The PDK used here is ASAP7 with modified .lib files: the timing, capacitance and power values were changed, while the .lef, .gds and wire RC files are unchanged. All results below are for the modified .lib, and differ from what the original PDK gives.

**src/rtl/prog_loader.sv**
```systemverilog
// rtl/prog_loader.sv - byte-stream program loader into instruction memory with length and XOR checksum
module prog_loader #(
    parameter int ADDR_W = 10
) (
    input  logic              clk,
    input  logic              reset,
    input  logic              in_valid,
    input  logic [7:0]        in_data,
    output logic              in_ready,
    output logic              mem_we,
    output logic [ADDR_W-1:0] mem_addr,
    output logic [31:0]       mem_wdata,
    output logic              cpu_reset,
    output logic              done,
    output logic              error
);

    typedef enum logic [2:0] {
        S_LEN0 = 3'd0,
        S_LEN1 = 3'd1,
        S_DATA = 3'd2,
        S_CSUM = 3'd3,
        S_DONE = 3'd4,
        S_ERR  = 3'd5
    } state_t;

    state_t            state;
    logic [7:0]        len_lo;
    logic [15:0]       len;
    logic [1:0]        byte_cnt;
    logic [ADDR_W:0]   word_idx;
    logic [23:0]       word_buf;
    logic [7:0]        csum;

    logic              xfer;
    logic [15:0]       len_n;
    logic [ADDR_W:0]   next_idx;
    logic              len_oversize;

    // Transfer qualifier, candidate length and next word index
    always_comb begin
        xfer         = in_valid && in_ready;
        len_n        = {in_data, len_lo};
        next_idx     = word_idx + 1'b1;
        len_oversize = (32'(len_n) > (32'd1 << ADDR_W));
    end

    // Loader FSM with registered outputs; mem_we is a single-cycle pulse
    always_ff @(posedge clk) begin
        if (reset) begin
            state     <= S_LEN0;
            len_lo    <= 8'd0;
            len       <= 16'd0;
            byte_cnt  <= 2'd0;
            word_idx  <= '0;
            word_buf  <= 24'd0;
            csum      <= 8'd0;
            mem_we    <= 1'b0;
            mem_addr  <= '0;
            mem_wdata <= 32'd0;
            in_ready  <= 1'b1;
            cpu_reset <= 1'b1;
            done      <= 1'b0;
            error     <= 1'b0;
        end else begin
            mem_we <= 1'b0;
            if (xfer) begin
                case (state)
                    S_LEN0: begin
                        len_lo <= in_data;
                        csum   <= csum ^ in_data;
                        state  <= S_LEN1;
                    end
                    S_LEN1: begin
                        len  <= len_n;
                        csum <= csum ^ in_data;
                        if (len_n == 16'd0) begin
                            state <= S_CSUM;
                        end else if (len_oversize) begin
                            state    <= S_ERR;
                            in_ready <= 1'b0;
                            error    <= 1'b1;
                        end else begin
                            state <= S_DATA;
                        end
                    end
                    S_DATA: begin
                        csum     <= csum ^ in_data;
                        byte_cnt <= byte_cnt + 2'd1;
                        case (byte_cnt)
                            2'd0: word_buf[7:0]   <= in_data;
                            2'd1: word_buf[15:8]  <= in_data;
                            2'd2: word_buf[23:16] <= in_data;
                            default: begin
                                mem_we    <= 1'b1;
                                mem_wdata <= {in_data, word_buf};
                                mem_addr  <= word_idx[ADDR_W-1:0];
                                word_idx  <= next_idx;
                                if (32'(next_idx) == 32'(len)) begin
                                    state <= S_CSUM;
                                end
                            end
                        endcase
                    end
                    S_CSUM: begin
                        in_ready <= 1'b0;
                        if (in_data == csum) begin
                            state     <= S_DONE;
                            done      <= 1'b1;
                            cpu_reset <= 1'b0;
                        end else begin
                            state <= S_ERR;
                            error <= 1'b1;
                        end
                    end
                    default: begin
                        // DONE and ERR are terminal; in_ready is low so no transfer arrives
                        state <= state;
                    end
                endcase
            end
        end
    end

endmodule

```
**config.mk**
```make
export PLATFORM = asap7
export DESIGN_NAME = prog_loader
export DESIGN_NICKNAME = d
export VERILOG_FILES = /design/src/rtl/prog_loader.sv
export SDC_FILE = /design/constraint.sdc
export NUM_CORES = 1
export LEC_CHECK = 0
export ABC_CLOCK_PERIOD_IN_PS = 430
export BUFFER_PORTS_ARGS = -buffer_cell BUFx2_ASAP7_75t_R
export CAP_MARGIN = 0
export CORE_UTILIZATION = 54
export CORNER = WC
export DETAILED_ROUTE_END_ITERATION = 8
export PLACE_DENSITY = 0.78
export SLEW_MARGIN = 20
export SYNTH_ARGS = -nofsm -noshare
export SYNTH_HDL_FRONTEND = slang
export SYNTH_SLANG_ARGS = --single-unit
export TNS_END_PERCENT = 30
export WC_NLDM_LIB_FILES = /design/modified/asap7sc7p5t_AO_RVT_SS_nldm_211120.lib /design/modified/asap7sc7p5t_INVBUF_RVT_SS_nldm_220122.lib /design/modified/asap7sc7p5t_OA_RVT_SS_nldm_211120.lib /design/modified/asap7sc7p5t_SIMPLE_RVT_SS_nldm_211120.lib /design/modified/asap7sc7p5t_SEQ_RVT_SS_nldm_220123.lib
```
**constraint.sdc**
```tcl
# times in ps, capacitances in fF
create_clock -name clk -period 430 [get_ports clk]
set_clock_uncertainty 20 [all_clocks]
set_input_delay 21.5 -clock clk [delete_from_list [all_inputs] [get_ports clk]]
set_output_delay 21.5 -clock clk [all_outputs]
set_load 0.5 [all_outputs]
```
**asap7_excerpts/config.mk**
```make
# Excerpt of asap7/config.mk
# The design's config.mk overrides what is set with ?=.
export DONT_USE_CELLS          = *x1p*_ASAP7* *xp*_ASAP7*
export DONT_USE_CELLS          += SDF* ICG*
export MIN_ROUTING_LAYER       ?= M2
export MIN_CLK_ROUTING_LAYER   ?= M4
export MAX_ROUTING_LAYER       ?= M7
```
**asap7_excerpts/tech.lef**
```lef
# Excerpt of asap7/lef/asap7_tech_1x_201209.lef
LAYER M2
  TYPE ROUTING ;
  DIRECTION HORIZONTAL ;
  WIDTH 0.018 ;
  PITCH 0.045 0.036 ;
END M2
LAYER M3
  TYPE ROUTING ;
  DIRECTION VERTICAL ;
  PITCH 0.036 ;
  WIDTH 0.018 ;
END M3
LAYER M4
  TYPE ROUTING ;
  DIRECTION HORIZONTAL ;
  PITCH 0.048 ;
  WIDTH 0.024 ;
END M4
LAYER M5
  TYPE ROUTING ;
  DIRECTION VERTICAL ;
  PITCH 0.048 ;
  WIDTH 0.024 ;
END M5
LAYER M6
  TYPE ROUTING ;
  DIRECTION HORIZONTAL ;
  PITCH 0.064 ;
  WIDTH 0.032 ;
END M6
LAYER M7
  TYPE ROUTING ;
  DIRECTION VERTICAL ;
  PITCH 0.064 ;
  WIDTH 0.032 ;
  TYPE ROUTING ;
  DIRECTION VERTICAL ;
END M7
# Excerpt of asap7/lef/asap7sc7p5t_28_R_1x_220121a.lef
SITE asap7sc7p5t
  CLASS CORE ;
  SIZE 0.054 BY 0.270 ;
END asap7sc7p5t
```
**asap7_excerpts/setRC.tcl**
```tcl
# Excerpt of asap7/setRC.tcl
# kohm/um and fF/um, for estimates until the routed wires are extracted.
set_layer_rc -layer M2 -resistance 4.62311E-02 -capacitance 1.84542E-01
set_layer_rc -layer M3 -resistance 3.63251E-02 -capacitance 1.53955E-01
set_layer_rc -layer M4 -resistance 2.03083E-02 -capacitance 1.89434E-01
set_layer_rc -layer M5 -resistance 1.93005E-02 -capacitance 1.71593E-01
set_layer_rc -layer M6 -resistance 1.18619E-02 -capacitance 1.76146E-01
set_layer_rc -layer M7 -resistance 1.25311E-02 -capacitance 1.47030E-01
set_wire_rc -signal -resistance 3.23151E-02 -capacitance 1.73323E-01
set_wire_rc -clock -resistance 5.13971E-02 -capacitance 1.44549E-01
```
**asap7_excerpts/modified/cells.lib**
```liberty
/* modified .lib: these are not the original PDK's values */
/* An excerpt, not the whole library; the values are the modified ones that the flow read. It holds,
   for a selection of cell families, the type with the most instances after synthesis of run 1. Some
   cells of the worst setup path after synthesis of run 1 are included. Delay tables are given for
   some arcs of that path, cut to the rows and columns near its slews and loads. Of an arc's
   conditions, only those that set its delay on the path are kept. The other tables are samples, cut
   to their first index points. All files have the units and conditions of the first. Other cells,
   attributes and tables are omitted. */
/* /design/modified/asap7sc7p5t_AO_RVT_SS_nldm_211120.lib (modified) */
library (asap7sc7p5t_AO_RVT_SS_nldm_211120) {
  delay_model : table_lookup;
  capacitive_load_unit (1,ff);
  leakage_power_unit : "1pW";
  time_unit : "1ps";
  voltage_unit : "1V";
  nom_voltage : 0.63;
  lu_table_template (delay_template_7x7_x1) {
    variable_1 : input_net_transition;
    variable_2 : total_output_net_capacitance;
  }
  cell (AOI21x1_ASAP7_75t_R) {
    area : 0.11664;
    leakage_power () {
      value : 3780.33;
    }
    pin (Y) {
      direction : output;
      function : "(!A1 * !B) + (!A2 * !B)";
      max_capacitance : 23.04;
      timing () {
        related_pin : "A1";
        timing_sense : negative_unate;
        timing_type : combinational;
        cell_rise (delay_template_7x7_x1) {
          index_1 ("5, 10");
          index_2 ("0.36, 0.72");
          values ( \
            "10.1174, 12.1823", \
            "11.1161, 13.196" \
          );
        }
      }
    }
    pin (A1) {
      direction : input;
      capacitance : 0.988272;
    }
    pin (A2) {
      direction : input;
      capacitance : 0.849938;
    }
    pin (B) {
      direction : input;
      capacitance : 1.0237;
    }
  }
}
/* /design/modified/asap7sc7p5t_INVBUF_RVT_SS_nldm_220122.lib (modified) */
library (asap7sc7p5t_INVBUF_RVT_SS_nldm_211120) {
  lu_table_template (delay_template_7x7_x1) {
    variable_1 : input_net_transition;
    variable_2 : total_output_net_capacitance;
  }
  cell (BUFx2_ASAP7_75t_R) {
    area : 0.0729;
    leakage_power () {
      value : 2357.38;
    }
    pin (Y) {
      direction : output;
      function : "A";
      max_capacitance : 92.16;
    }
    pin (A) {
      direction : input;
      capacitance : 0.622995;
    }
  }
  cell (BUFx6f_ASAP7_75t_R) {
    area : 0.1458;
    pin (Y) {
      direction : output;
      function : "A";
      max_capacitance : 184.32;
      timing () {
        related_pin : "A";
        timing_sense : positive_unate;
        timing_type : combinational;
        cell_fall (delay_template_7x7_x1) {
          index_1 ("20, 40");
          index_2 ("2.88, 5.76, 11.52, 23.04");
          values ( \
            "28.8082, 32.1925, 37.8381, 47.8333", \
            "35.6888, 39.0962, 44.7122, 54.6717" \
          );
        }
      }
    }
    pin (A) {
      direction : input;
      capacitance : 1.37667;
    }
  }
  cell (INVx1_ASAP7_75t_R) {
    area : 0.04374;
    leakage_power () {
      value : 1343.6;
    }
    pin (Y) {
      direction : output;
      function : "!A";
      max_capacitance : 46.08;
      timing () {
        related_pin : "A";
        timing_sense : negative_unate;
        timing_type : combinational;
        cell_rise (delay_template_7x7_x1) {
          index_1 ("5, 10");
          index_2 ("0.72, 1.44");
          values ( \
            "5.96162, 8.77398", \
            "7.0233, 9.85506" \
          );
        }
      }
    }
    pin (A) {
      direction : input;
      capacitance : 0.607704;
    }
  }
}
/* /design/modified/asap7sc7p5t_OA_RVT_SS_nldm_211120.lib (modified) */
library (asap7sc7p5t_OA_RVT_SS_nldm_211120) {
  lu_table_template (delay_template_7x7_x1) {
    variable_1 : input_net_transition;
    variable_2 : total_output_net_capacitance;
  }
  power_lut_template (power_template_7x7_x1) {
    variable_1 : input_transition_time;
    variable_2 : total_output_net_capacitance;
  }
  cell (OA211x2_ASAP7_75t_R) {
    area : 0.11664;
    leakage_power () {
      value : 2783.45;
    }
    pin (Y) {
      direction : output;
      function : "(A1 * B * C) + (A2 * B * C)";
      max_capacitance : 92.16;
      internal_power () {
        related_pin : "C";
        when : "(!A1 * A2 * B)";
        rise_power (power_template_7x7_x1) {
          index_1 ("5, 10, 20");
          index_2 ("1.44, 2.88");
          values ( \
            "0.115363, 0.118386", \
            "0.114821, 0.117853", \
            "0.113866, 0.117138" \
          );
        }
      }
    }
    pin (A1) {
      direction : input;
      capacitance : 0.443468;
    }
    pin (A2) {
      direction : input;
      capacitance : 0.471775;
    }
    pin (B) {
      direction : input;
      capacitance : 0.357643;
    }
    pin (C) {
      direction : input;
      capacitance : 0.367653;
    }
  }
  cell (OA31x2_ASAP7_75t_R) {
    area : 0.2187;
    pin (Y) {
      direction : output;
      function : "(A1 * B1) + (A2 * B1) + (A3 * B1)";
      max_capacitance : 92.16;
      timing () {
        related_pin : "A3";
        timing_sense : positive_unate;
        timing_type : combinational;
        cell_rise (delay_template_7x7_x1) {
          index_1 ("20, 40");
          index_2 ("1.44, 2.88, 5.76");
          values ( \
            "43.1363, 49.6341, 60.7475", \
            "50.1868, 56.6139, 67.6963" \
          );
        }
      }
    }
    pin (A1) {
      direction : input;
      capacitance : 0.804727;
    }
    pin (A2) {
      direction : input;
      capacitance : 0.808901;
    }
    pin (A3) {
      direction : input;
      capacitance : 0.984008;
    }
    pin (B1) {
      direction : input;
      capacitance : 0.456835;
    }
  }
}
/* /design/modified/asap7sc7p5t_SIMPLE_RVT_SS_nldm_211120.lib (modified) */
library (asap7sc7p5t_SIMPLE_RVT_SS_nldm_211120) {
  lu_table_template (delay_template_7x7_x1) {
    variable_1 : input_net_transition;
    variable_2 : total_output_net_capacitance;
  }
  power_lut_template (power_template_7x7_x1) {
    variable_1 : input_transition_time;
    variable_2 : total_output_net_capacitance;
  }
  cell (AND3x1_ASAP7_75t_R) {
    area : 0.08748;
    leakage_power () {
      value : 1598.27;
    }
    pin (Y) {
      direction : output;
      function : "(A * B * C)";
      max_capacitance : 46.08;
    }
    pin (A) {
      direction : input;
      capacitance : 0.526721;
    }
    pin (B) {
      direction : input;
      capacitance : 0.490688;
    }
    pin (C) {
      direction : input;
      capacitance : 0.489929;
    }
  }
  cell (AND4x1_ASAP7_75t_R) {
    area : 0.10206;
    pin (Y) {
      direction : output;
      function : "(A * B * C * D)";
      max_capacitance : 46.08;
      timing () {
        related_pin : "D";
        timing_sense : positive_unate;
        timing_type : combinational;
        cell_rise (delay_template_7x7_x1) {
          index_1 ("20, 40");
          index_2 ("0.72, 1.44, 2.88");
          values ( \
            "52.4638, 59.8295, 72.2415", \
            "56.2637, 63.5907, 75.9652" \
          );
        }
      }
    }
    pin (A) {
      direction : input;
      capacitance : 0.530939;
    }
    pin (B) {
      direction : input;
      capacitance : 0.490503;
    }
    pin (C) {
      direction : input;
      capacitance : 0.487017;
    }
    pin (D) {
      direction : input;
      capacitance : 0.505422;
    }
  }
  cell (NAND2x1_ASAP7_75t_R) {
    area : 0.08748;
    leakage_power () {
      value : 2080.6;
    }
    pin (Y) {
      direction : output;
      function : "(!A) + (!B)";
      max_capacitance : 46.08;
      timing () {
        related_pin : "A";
        timing_sense : negative_unate;
        timing_type : combinational;
        cell_rise (delay_template_7x7_x1) {
          index_1 ("5, 10, 20");
          index_2 ("0.72, 1.44");
          values ( \
            "15.851, 20.8772", \
            "17.5921, 22.6614", \
            "21.3383, 26.3768" \
          );
        }
      }
      internal_power () {
        related_pin : "B";
        rise_power (power_template_7x7_x1) {
          index_1 ("5, 10");
          index_2 ("0.72, 1.44, 2.88");
          values ( \
            "0.128512, 0.132532, 0.135456", \
            "0.123234, 0.128267, 0.131753" \
          );
        }
      }
    }
    pin (A) {
      direction : input;
      capacitance : 0.943397;
    }
    pin (B) {
      direction : input;
      capacitance : 0.942933;
    }
  }
  cell (NOR2x1_ASAP7_75t_R) {
    area : 0.08748;
    leakage_power () {
      value : 2840.31;
    }
    pin (Y) {
      direction : output;
      function : "(!A * !B)";
      max_capacitance : 46.08;
      timing () {
        related_pin : "A";
        timing_sense : negative_unate;
        timing_type : combinational;
        cell_rise (delay_template_7x7_x1) {
          index_1 ("5, 10, 20");
          index_2 ("0.72, 1.44, 2.88");
          values ( \
            "12.8291, 17.1072, 25.57", \
            "14.3307, 18.6405, 27.1381", \
            "16.93, 21.2721, 29.8213" \
          );
        }
      }
    }
    pin (A) {
      direction : input;
      capacitance : 1.01542;
    }
    pin (B) {
      direction : input;
      capacitance : 1.03211;
    }
  }
  cell (OR3x1_ASAP7_75t_R) {
    area : 0.08748;
    leakage_power () {
      value : 1754.54;
    }
    pin (Y) {
      direction : output;
      function : "(A) + (B) + (C)";
      max_capacitance : 46.08;
    }
    pin (A) {
      direction : input;
      capacitance : 0.598605;
    }
    pin (B) {
      direction : input;
      capacitance : 0.556884;
    }
    pin (C) {
      direction : input;
      capacitance : 0.557452;
    }
  }
  cell (OR4x1_ASAP7_75t_R) {
    area : 0.10206;
    pin (Y) {
      direction : output;
      function : "(A) + (B) + (C) + (D)";
      max_capacitance : 46.08;
      timing () {
        related_pin : "D";
        timing_sense : positive_unate;
        timing_type : combinational;
        cell_fall (delay_template_7x7_x1) {
          index_1 ("10, 20");
          index_2 ("1.44, 2.88");
          values ( \
            "43.0273, 49.7931", \
            "44.2353, 50.9991" \
          );
        }
      }
    }
    pin (A) {
      direction : input;
      capacitance : 0.603847;
    }
    pin (B) {
      direction : input;
      capacitance : 0.555769;
    }
    pin (C) {
      direction : input;
      capacitance : 0.55138;
    }
    pin (D) {
      direction : input;
      capacitance : 0.572191;
    }
  }
  cell (XNOR2x2_ASAP7_75t_R) {
    area : 0.16038;
    leakage_power () {
      value : 4919.94;
    }
    pin (Y) {
      direction : output;
      function : "(A * B) + (!A * !B)";
      max_capacitance : 92.16;
      timing () {
        related_pin : "A";
        timing_sense : negative_unate;
        timing_type : combinational;
        when : "!B";
        cell_rise (delay_template_7x7_x1) {
          index_1 ("20, 40, 80");
          index_2 ("1.44, 2.88, 5.76");
          values ( \
            "28.8919, 32.0936, 37.9751", \
            "31.6677, 34.8676, 40.7575", \
            "35.6835, 38.846, 44.7703" \
          );
        }
      }
    }
    pin (A) {
      direction : input;
      capacitance : 0.839038;
    }
    pin (B) {
      direction : input;
      capacitance : 0.798676;
    }
  }
}
/* /design/modified/asap7sc7p5t_SEQ_RVT_SS_nldm_220123.lib (modified) */
library (asap7sc7p5t_SEQ_RVT_SS_nldm_220123) {
  lu_table_template (delay_template_7x7) {
    variable_1 : input_net_transition;
    variable_2 : total_output_net_capacitance;
  }
  power_lut_template (passive_power_template_7x1) {
    variable_1 : input_transition_time;
  }
  cell (DFFHQNx1_ASAP7_75t_R) {
    area : 0.2916;
    leakage_power () {
      value : 3494.55;
    }
    pin (QN) {
      direction : output;
      function : "IQN";
      max_capacitance : 46.08;
      timing () {
        related_pin : "CLK";
        timing_sense : non_unate;
        timing_type : rising_edge;
        cell_fall (delay_template_7x7) {
          index_1 ("5, 10");
          index_2 ("2.88, 5.76");
          values ( \
            "74.0701, 89.6826", \
            "75.5639, 91.1807" \
          );
        }
      }
    }
    pin (CLK) {
      direction : input;
      capacitance : 0.424306;
      internal_power () {
        when : "(!D * !QN)";
        fall_power (passive_power_template_7x1) {
          index_1 ("5, 10, 20");
          values ( \
            "0.38812, 0.386311, 0.382788" \
          );
        }
      }
    }
    pin (D) {
      direction : input;
      capacitance : 0.49849;
    }
    ff (IQN,IQNN) {
      clocked_on : "CLK";
      next_state : "!D";
    }
  }
}
```
# results with the modified .lib
Use of the excerpt's cells after synthesis of run 1
Cells by type: DFFHQNx1 (count 119, total area 34.700 um^2); BUFx2 (count 108, total area 7.873 um^2); INVx1 (count 99, total area 4.330 um^2); NAND2x1 (count 94, total area 8.223 um^2); OA211x2 (count 92, total area 10.731 um^2); XNOR2x2 (count 21, total area 3.368 um^2); AND3x1 (count 16, total area 1.400 um^2); OR3x1 (count 16, total area 1.400 um^2); AOI21x1 (count 12, total area 1.400 um^2); AND4x1 (count 7, total area 0.714 um^2); BUFx6f (count 5, total area 0.729 um^2); OR4x1 (count 4, total area 0.408 um^2); NOR2x1 (count 4, total area 0.350 um^2); OA31x2 (count 1, total area 0.219 um^2); other types (16) (count 78, total area 8.573 um^2); total (count 676, total area 84.418 um^2).

Worst setup path after synthesis of run 1, arc by arc
Ideal clock, no wire load.

Path kind: flip-flop to flip-flop. Launch clock arrival: 0.0 ps.

Arc by arc: DFFHQNx1 (pins CLK -> QN, transitions rise -> fall, input slew 0.0 ps, fanout 7, load capacitance 5.34 fF, cell delay 85.9 ps, output arrival 85.9 ps); OR4x1 (pins C -> Y, transitions fall -> fall, input slew 63.7 ps, fanout 1, load capacitance 1.38 fF, cell delay 48.1 ps, output arrival 134.0 ps); BUFx6f (pins A -> Y, transitions fall -> fall, input slew 20.1 ps, fanout 10, load capacitance 6.44 fF, cell delay 32.9 ps, output arrival 166.8 ps); OR4x1 (pins D -> Y, transitions fall -> fall, input slew 18.2 ps, fanout 3, load capacitance 2.25 fF, cell delay 47.8 ps, output arrival 214.7 ps); XNOR2x2 (pins A -> Y, transitions fall -> rise, input slew 25.7 ps, fanout 1, load capacitance 0.53 fF, cell delay 27.7 ps, output arrival 242.3 ps); AND4x1 (pins A -> Y, transitions rise -> rise, input slew 8.3 ps, fanout 1, load capacitance 0.51 fF, cell delay 42.9 ps, output arrival 285.2 ps); AND4x1 (pins D -> Y, transitions rise -> rise, input slew 22.8 ps, fanout 1, load capacitance 0.98 fF, cell delay 55.7 ps, output arrival 340.9 ps); OA31x2 (pins A3 -> Y, transitions rise -> rise, input slew 30.1 ps, fanout 1, load capacitance 0.50 fF, cell delay 42.5 ps, output arrival 383.4 ps).

Data arrival time: 383.4 ps. Required time: 386.2 ps. Path slack: 2.9 ps.

# results with the modified .lib
==> results of run 1 <==
[area by class of cell]
cell class / count / area, sq um / share of cell area
tap: 92 / 2.68 / 0.0301
sequential: 119 / 34.7 / 0.390
timing repair buffer: 97 / 7.57 / 0.0850
multi-input combinational: 325 / 35.1 / 0.394
clock inverter: 8 / 0.525 / 0.00589
clock buffer: 23 / 4.13 / 0.0463
inverter: 100 / 4.40 / 0.0494
[what timing repair did]
item | in CTS | in global routing
setup endpoints to repair | 0 | 1
setup buffers | 0 | 0
hold endpoints to repair | 73 | 0
gates resized for setup | 0 | 1
hold buffers | 23 | 0
[power by group through the flow]
stage | logic (mW) | clock network, mW | registers, mW
finish | 0.0519 | 0.274 | 0.240
global route | 0.0544 | 0.285 | 0.241
CTS | 0.0518 | 0.276 | 0.240
detailed placement | 0.0484 | 0 | 0.248
global placement | 0.0465 | 0 | 0.247
floorplan | 0.0470 | 0 | 0.247
[layout by cell type (no fill, tap or decap), drive strengths merged, types with 2 or more instances in the layout]
| master | n |
|---|---|
| XOR2 | 11 |
| OR4 | 4 |
| DFFHQN | 119 |
| OR5 | 2 |
| XNOR2 | 21 |
| INV | 108 |
| AND4 | 7 |
| AND5 | 3 |
| OA21 | 12 |
| NOR2 | 4 |
| OR3 | 18 |
| AO21 | 5 |
| NAND2 | 94 |
| BUF | 120 |
| AOI21 | 12 |
| OA211 | 92 |
| OR2 | 2 |
| AND3 | 16 |
| AND2 | 10 |
| OAI21 | 9 |
[stage by stage]
| stage | cell area, sq um | instances | total power [mW] | setup slack [ps] | hold slack [ps] |
|---|---|---|---|---|---|
| floorplan | 84.4 | 676 | 0.294 | 2.88 | 21.3 |
| global placement | 82.2 | 707 | 0.294 | 21.6 | 43.0 |
| detailed placement | 82.7 | 710 | 0.296 | 10.5 | 44.4 |
| CTS | 89.0 | 764 | 0.568 | 8.44 | 0.276 |
| global route | 89.1 | 764 | 0.580 | 1.24 | 2.22 |
| finish | 89.1 | 764 | 0.566 | 10.7 | 3.61 |
[metal layers]
layer,track usage,vias to the layer above
M1,-,2072
M2,0.183,2754
M3,0.161,222
M4,0.0291,41
M5,0.0242,0
M6,0,0
M7,0,-
[critical path, stage by stage (launching register included)]
cell and delay, ps:
DFFHQNx1 79, OR4x2 67, OR3x2 48, NAND3x1 25, AND4x1 56, AND4x1 59
OA31x2 44
[flip-flops by register name, indices dropped and copies added, names as in the netlist, 2 cells and up]
| register | count |
|---|---|
| mem_wdata | 32 |
| word_buf | 24 |
| len | 16 |
| word_idx | 11 |
| mem_addr | 10 |
| csum | 8 |
| len_lo | 8 |
| state | 3 |
| byte_cnt | 2 |
[kinds of logic (layout without fill, tap and decap cells)]
group / count (synthesis) / after routing / share of synthesized area
XOR/XNOR: 32 / 32 / 0.0608
AND/OR/NAND/NOR: 161 / 161 / 0.174
flip-flops: 119 / 119 / 0.411
AO/OA/AOI/OAI: 132 / 132 / 0.180
buffers and inverters: 232 / 228 / 0.174
[worst max-delay path by stage]
stage	start	endpoint	cells past startpoint
after global routing	word_idx[1]	state[0]	6
after CTS	word_idx[1]	state[0]	6
after floorplan	word_idx[2]	state[0]	7
after global placement	word_idx[1]	state[0]	6
final	word_idx[1]	state[0]	6
after detailed placement	word_idx[1]	state[0]	6
==> metrics.md, run 1 <==
| Metric | Value |
|---|---|
| Top-count cell post-synth | DFFHQNx1 |
| Top cells by count, synth | 119 x DFFHQNx1, 108 x BUFx2, 99 x INVx1, 94 x NAND2x1, 92 x OA211x2 |
| Final-layout fill cell count | 763 |
| Clock Pin Slew Worst Setup and Hold Paths | 22 ps |
| Largest net degree at the start of global routing | 46 |
| Synth top area cells | DFFHQNx1 41%, OA211x2 13%, NAND2x1 9.7%, BUFx2 9.3%, INVx1 5.1% |
| Top Layer Used | M5 |
| Peak supply drop | 2.15 mV |
| Comb pwr share | 0.092 |
| Synth cell types | 30 |
| Clock latency on the worst-skew pair | 132 ps |
| GRT overflow | 0 |
| Post-layout minimum cycle time | 419 ps |
| Syn Area/Cell | 0.125 sq um |
| Final hold viol count | 0 |
| Die X | 14.5 microns |
| Routed WL | 1360 microns |
| Diodes inserted | 0 |
| Cts bufs inserted | 17 |
| Ports | 58 |
| Psw | 0.138 mW |
| Root Driver | BUFx4 |
| Sequential fraction of the synthesis area | 0.411 |
| Synth Flop Type | DFFHQNx1 |
| Core area | 155 sq um |
| Reg-to-Reg Start | word_idx[1] |
| Die H | 14.5 microns |
| Detailed-route via count | 5,089 |
| Fin util | 0.575 |
| Leakage power | 1740 nW |
| R2R setup slack | 11 ps |
| Cell area after synthesis | 84.4 sq um |
| H-tree levels | 4 |
| WL M2 | 548 microns |
| Share of power burned in registers | 0.425 |
| Hold path endpoint | csum[7] |
| Mapped Cells | 676 |
| Ys Warns | 1 |
| Outcome | finished clean |
| Synth Net Count | 687 |
| Internal power | 0.427 mW |
| Reg2reg end | state[0] |
| Crit share post-route | 0.975 |
| Most area-hungry cell type in the Yosys netlist | DFFHQNx1 |
| Longest Clk Path Bufs | 2 |
| First DRT Iteration DRCs | 144 |
| Startpoint types | register |
| PortBufs | 57 |
| GPL Wtd Cong | 0.523 |
| Worst-Margin Slew | 151 ps |
| Area growth syn-to-layout | 5.49% |
| Synth async-reset ratio | 0 |
| Setup CP Type | reg2reg |
| Die Footprint | 210 sq um |
| Post-synth top area share | 0.411 |
| Critical Path AT | 511 ps |
| Final setup violation count | 0 |
| RSZ-0062 raised after global routing | false |
| First-pass GRT wire length | 2220 microns |
| Routed Antenna Nets | 0 |
| GRT Util Overall | 0.0813 |
| M3 wire length | 666 microns |
| Max frequency | 2.38 GHz |
| Post-DP HPWL | 897 microns |
| Hold Path Origin | in_data[7] |
| CP Max Fanout | 10 |
| Site Rows | 46 |
| TNS Setup | 0 ps |
| R2R cell count | 6 |
| CTS Sinks | 119 |
| Drt pass-1 iters | 4 |
| Max-cap check violation count | 0 |
| Clock power frac | 0.483 |
| Slew Limit Headroom | 0.530 |
| CTS tree | done |
| Switch share | 0.243 |
| HP Class | in2reg |
| Starting Density | 0.545 |
| Routed vias/inst | 6.66 |
| # DRC | 0 |
| Yosys reg bits | 119 |
| # nets final | 671 |
| Worst hold path depth | 5 |
| Max Slew Vio Count | 0 |
| Pwr/cell area | 6360 nW/um^2 |
| M4 wire len | 112 microns |
| Routed len/inst | 1.78 microns |
| Vias in the first global route | 4,715 |
| Worst setup EP type | register |
| Share of post-route cells with drive strength above 1 | 0.418 |
| Worst path required time | 522 ps |
Note: power is estimated with default switching activity, not from simulation.
==> run 2, diff against run 1 <==
--- a/config.mk
+++ b/config.mk
@@ -5,7 +5,7 @@
 export SDC_FILE = /design/constraint.sdc
 export NUM_CORES = 1
 export LEC_CHECK = 0
-export ABC_CLOCK_PERIOD_IN_PS = 430
+export ABC_CLOCK_PERIOD_IN_PS = 344
 export BUFFER_PORTS_ARGS = -buffer_cell BUFx2_ASAP7_75t_R
 export CAP_MARGIN = 0
 export CORE_UTILIZATION = 54
==> constraint.sdc (replaced) <==
# times in ps, capacitances in fF
create_clock -name clk -period 344 [get_ports clk]
set_clock_uncertainty 20 [all_clocks]
set_input_delay 17.2 -clock clk [delete_from_list [all_inputs] [get_ports clk]]
set_output_delay 17.2 -clock clk [all_outputs]
set_load 0.5 [all_outputs]
# results with the modified .lib
==> run 2 against run 1 <==
  * The flow now finishes with violations (setup timing)
  * Global-route usage increased by 0.57 points
  * Via count increased by 9.9%
  * Register-to-register slack got worse by 72 ps
  * Combinational power increased by 52%
  * Sequential power increased by 24%
  * Cell count increased by 11%
  * Clock-buffer cell count increased by 1
  * Largest power group unchanged
  * Critical path depth unchanged
  * Critical path type unchanged
  * Clock power increased by 30%
  * Critical endpoint unchanged
  * First-iteration DRC count decreased by 9.0%
==> metrics.md, run 2 (same netlist as run 1, synthesis figures left out) <==
| Metric | Value |
|---|---|
| Root Driver | BUFx4 |
| Worst hold margin | 9.19 ps |
| Final-layout fill cell count | 761 |
| Clock power frac | 0.486 |
| Clock Pin Slew Worst Setup and Hold Paths | 22 ps |
| Post-layout minimum cycle time | 406 ps |
| WP depth | 6 |
| Final WS setup | -61.7 ps |
| Max frequency | 2.46 GHz |
| Pwr/cell area | 7390 nW/um^2 |
| Internal power | 0.551 mW |
| Die X | 14.5 microns |
| Outcome | finished, violations left |
| WP buf/inv | 0 |
| Failing checks | setup timing |
| Starting Density | 0.545 |
| Routed vias/inst | 6.57 |
| H-tree levels | 4 |
| CTS tree | done |
| Largest net degree at the start of global routing | 54 |
| Setup CP Type | reg2reg |
| HP Class | in2reg |
| Commonest non-fill, non-tap cell in the layout | BUFx2 |
| CP Max Fanout | 8 |
| Critical path's top delay family | simple AND/OR/NAND/NOR gates |
| Max-cap check violation count | 0 |
| Drt pass-1 iters | 4 |
| Cell breakdown of the critical path | OR4x2 > OR3x2 > XNOR2x2 > AND4x1 > AND4x1 > OA31x2 |
| Peak supply drop | 3.30 mV |
| RSZ-0062 raised after global routing | true |
| Slew Limit Headroom | 0.667 |
| Psw | 0.181 mW |
| Slowest CP cell | DFFHQNx1 |
| GPL Wtd Cong | 0.545 |
| R2R setup slack | -62 ps |
| Final hold viol count | 0 |
| Worst-Margin Slew | 107 ps |
| Most frequent cells in the layout | 145 x BUFx2, 119 x DFFHQNx1, 98 x INVx1 |
| First-pass GRT wire length | 2360 microns |
| Critical Path AT | 498 ps |
| CTS Sinks | 119 |
| Core area | 155 sq um |
| Reg2reg end | state[0] |
| Crit. Startpoint | word_idx[1] |
| Reg with most FFs | mem_wdata |
| Die H | 14.5 microns |
| Routed len/inst | 1.79 microns |
| # nets final | 757 |
| Clock latency on the worst-skew pair | 132 ps |
| Ports | 58 |
| Max FFs per register | 32 |
| Diodes inserted | 0 |
| Startpoint types | register |
| Share of post-route cells with drive strength above 1 | 0.515 |
| Hold path endpoint | cpu_reset |
| Comb pwr share | 0.107 |
| GRT overflow | 0 |
| Vias in the first global route | 5,133 |
| Reg-to-Reg Start | word_idx[1] |
| R2R cell count | 6 |
| Place WS | -63.8 ps |
| # DRC | 0 |
| Cts bufs inserted | 17 |
| Detailed-route via count | 5,593 |
| Leakage power | 2100 nW |
| Die Footprint | 210 sq um |
| Biggest regs | mem_wdata: 32 flops, word_buf: 24 flops, len: 16 flops |
| Area growth syn-to-layout | 17.7% |
| Routed WL | 1520 microns |
| Switch share | 0.247 |
| Total power | 0.734 mW |
| GRT Util Overall | 0.0870 |
| Post-DP HPWL | 985 microns |
| Hold Path Origin | in_valid |
| Routed Antenna Nets | 0 |
| Fin util | 0.641 |
| Worst path required time | 436 ps |
| Max Slew Vio Count | 0 |
| Final setup violation count | 82 |
| Crit share post-route | 1.18 |
| Longest Clk Path Bufs | 2 |
| Critical Path Max Stage Delay | 79 ps |
| PortBufs | 57 |
| Share of power burned in registers | 0.407 |
| Critical Path Most Common Cell | AND4x1 |
| Worst hold path depth | 6 |
| Site Rows | 46 |
| Worst setup EP type | register |
| First DRT Iteration DRCs | 131 |
-- run 2: cell types whose count changed in the layout (fill, tap and decap cells not counted), sizes merged --
cell / previous run / this run
BUF: 120 / 202
OR3: 18 / 23
-- run 2: tightest hold or removal path: cells and delay by family --
kind	cells	cell delay, ps
AO/OA/AOI/OAI	1	26
buffers and inverters	3	76
AND/OR/NAND/NOR	2	58
-- run 2: area by class of cell --
cell class	instances	area, sq um	area share
inverter	100	4.40	0.0443
tap	92	2.68	0.0270
sequential	119	34.7	0.349
clock inverter	8	0.656	0.00660
clock buffer	24	4.27	0.0430
multi-input combinational	330	36.9	0.371
timing repair buffer	178	15.7	0.158
-- run 2: power groups by stage --
stage	sequential (mW)	clock [mW]	combinational, mW
final	0.298	0.357	0.0789
after global routing	0.299	0.370	0.0824
after CTS	0.299	0.358	0.0773
after detailed placement	0.308	0	0.0722
after global placement	0.307	0	0.0713
after floorplan	0.308	0	0.0586
-- run 2: worst max-delay path by stage --
| stage | end | slack [ps] |
|---|---|---|
| after global placement | state[0] | -56 |
| after global routing | state[0] | -71 |
| after floorplan | state[0] | -75 |
| after detailed placement | state[0] | -64 |
| after CTS | state[0] | -62 |
| final | state[0] | -62 |
-- run 2: layer usage --
layer / vias to the layer above / wire [microns] / part of all wire / global-route usage
M7: - / 0 / 0 / 0
M6: 0 / 0 / 0 / 0
M5: 0 / 28 / 0.018 / 0.0226
M4: 44 / 164 / 0.11 / 0.0355
M3: 306 / 756 / 0.50 / 0.171
M2: 2988 / 572 / 0.38 / 0.196
M1: 2255 / - / - / -
-- run 2: repair_timing --
action                                  in CTS  in global routing
cloned                                       6                  7
resized for setup                           29                 27
hold endpoints to repair                    85                  1
endpoints found under the setup margin      95                107
setup buffers                                5                 10
pin swaps                                   14                 34
hold buffers                                24                  1
-- run 2: metrics by stage --
step	setup TNS (ps)	cells	instance area (sq um)
finish	-1529	851	99.3
global route	-2292	851	99.3
CTS	-1194	834	96.7
detailed placement	-2247	767	87.9
global placement	-1707	767	87.9
floorplan	-4191	676	86.8
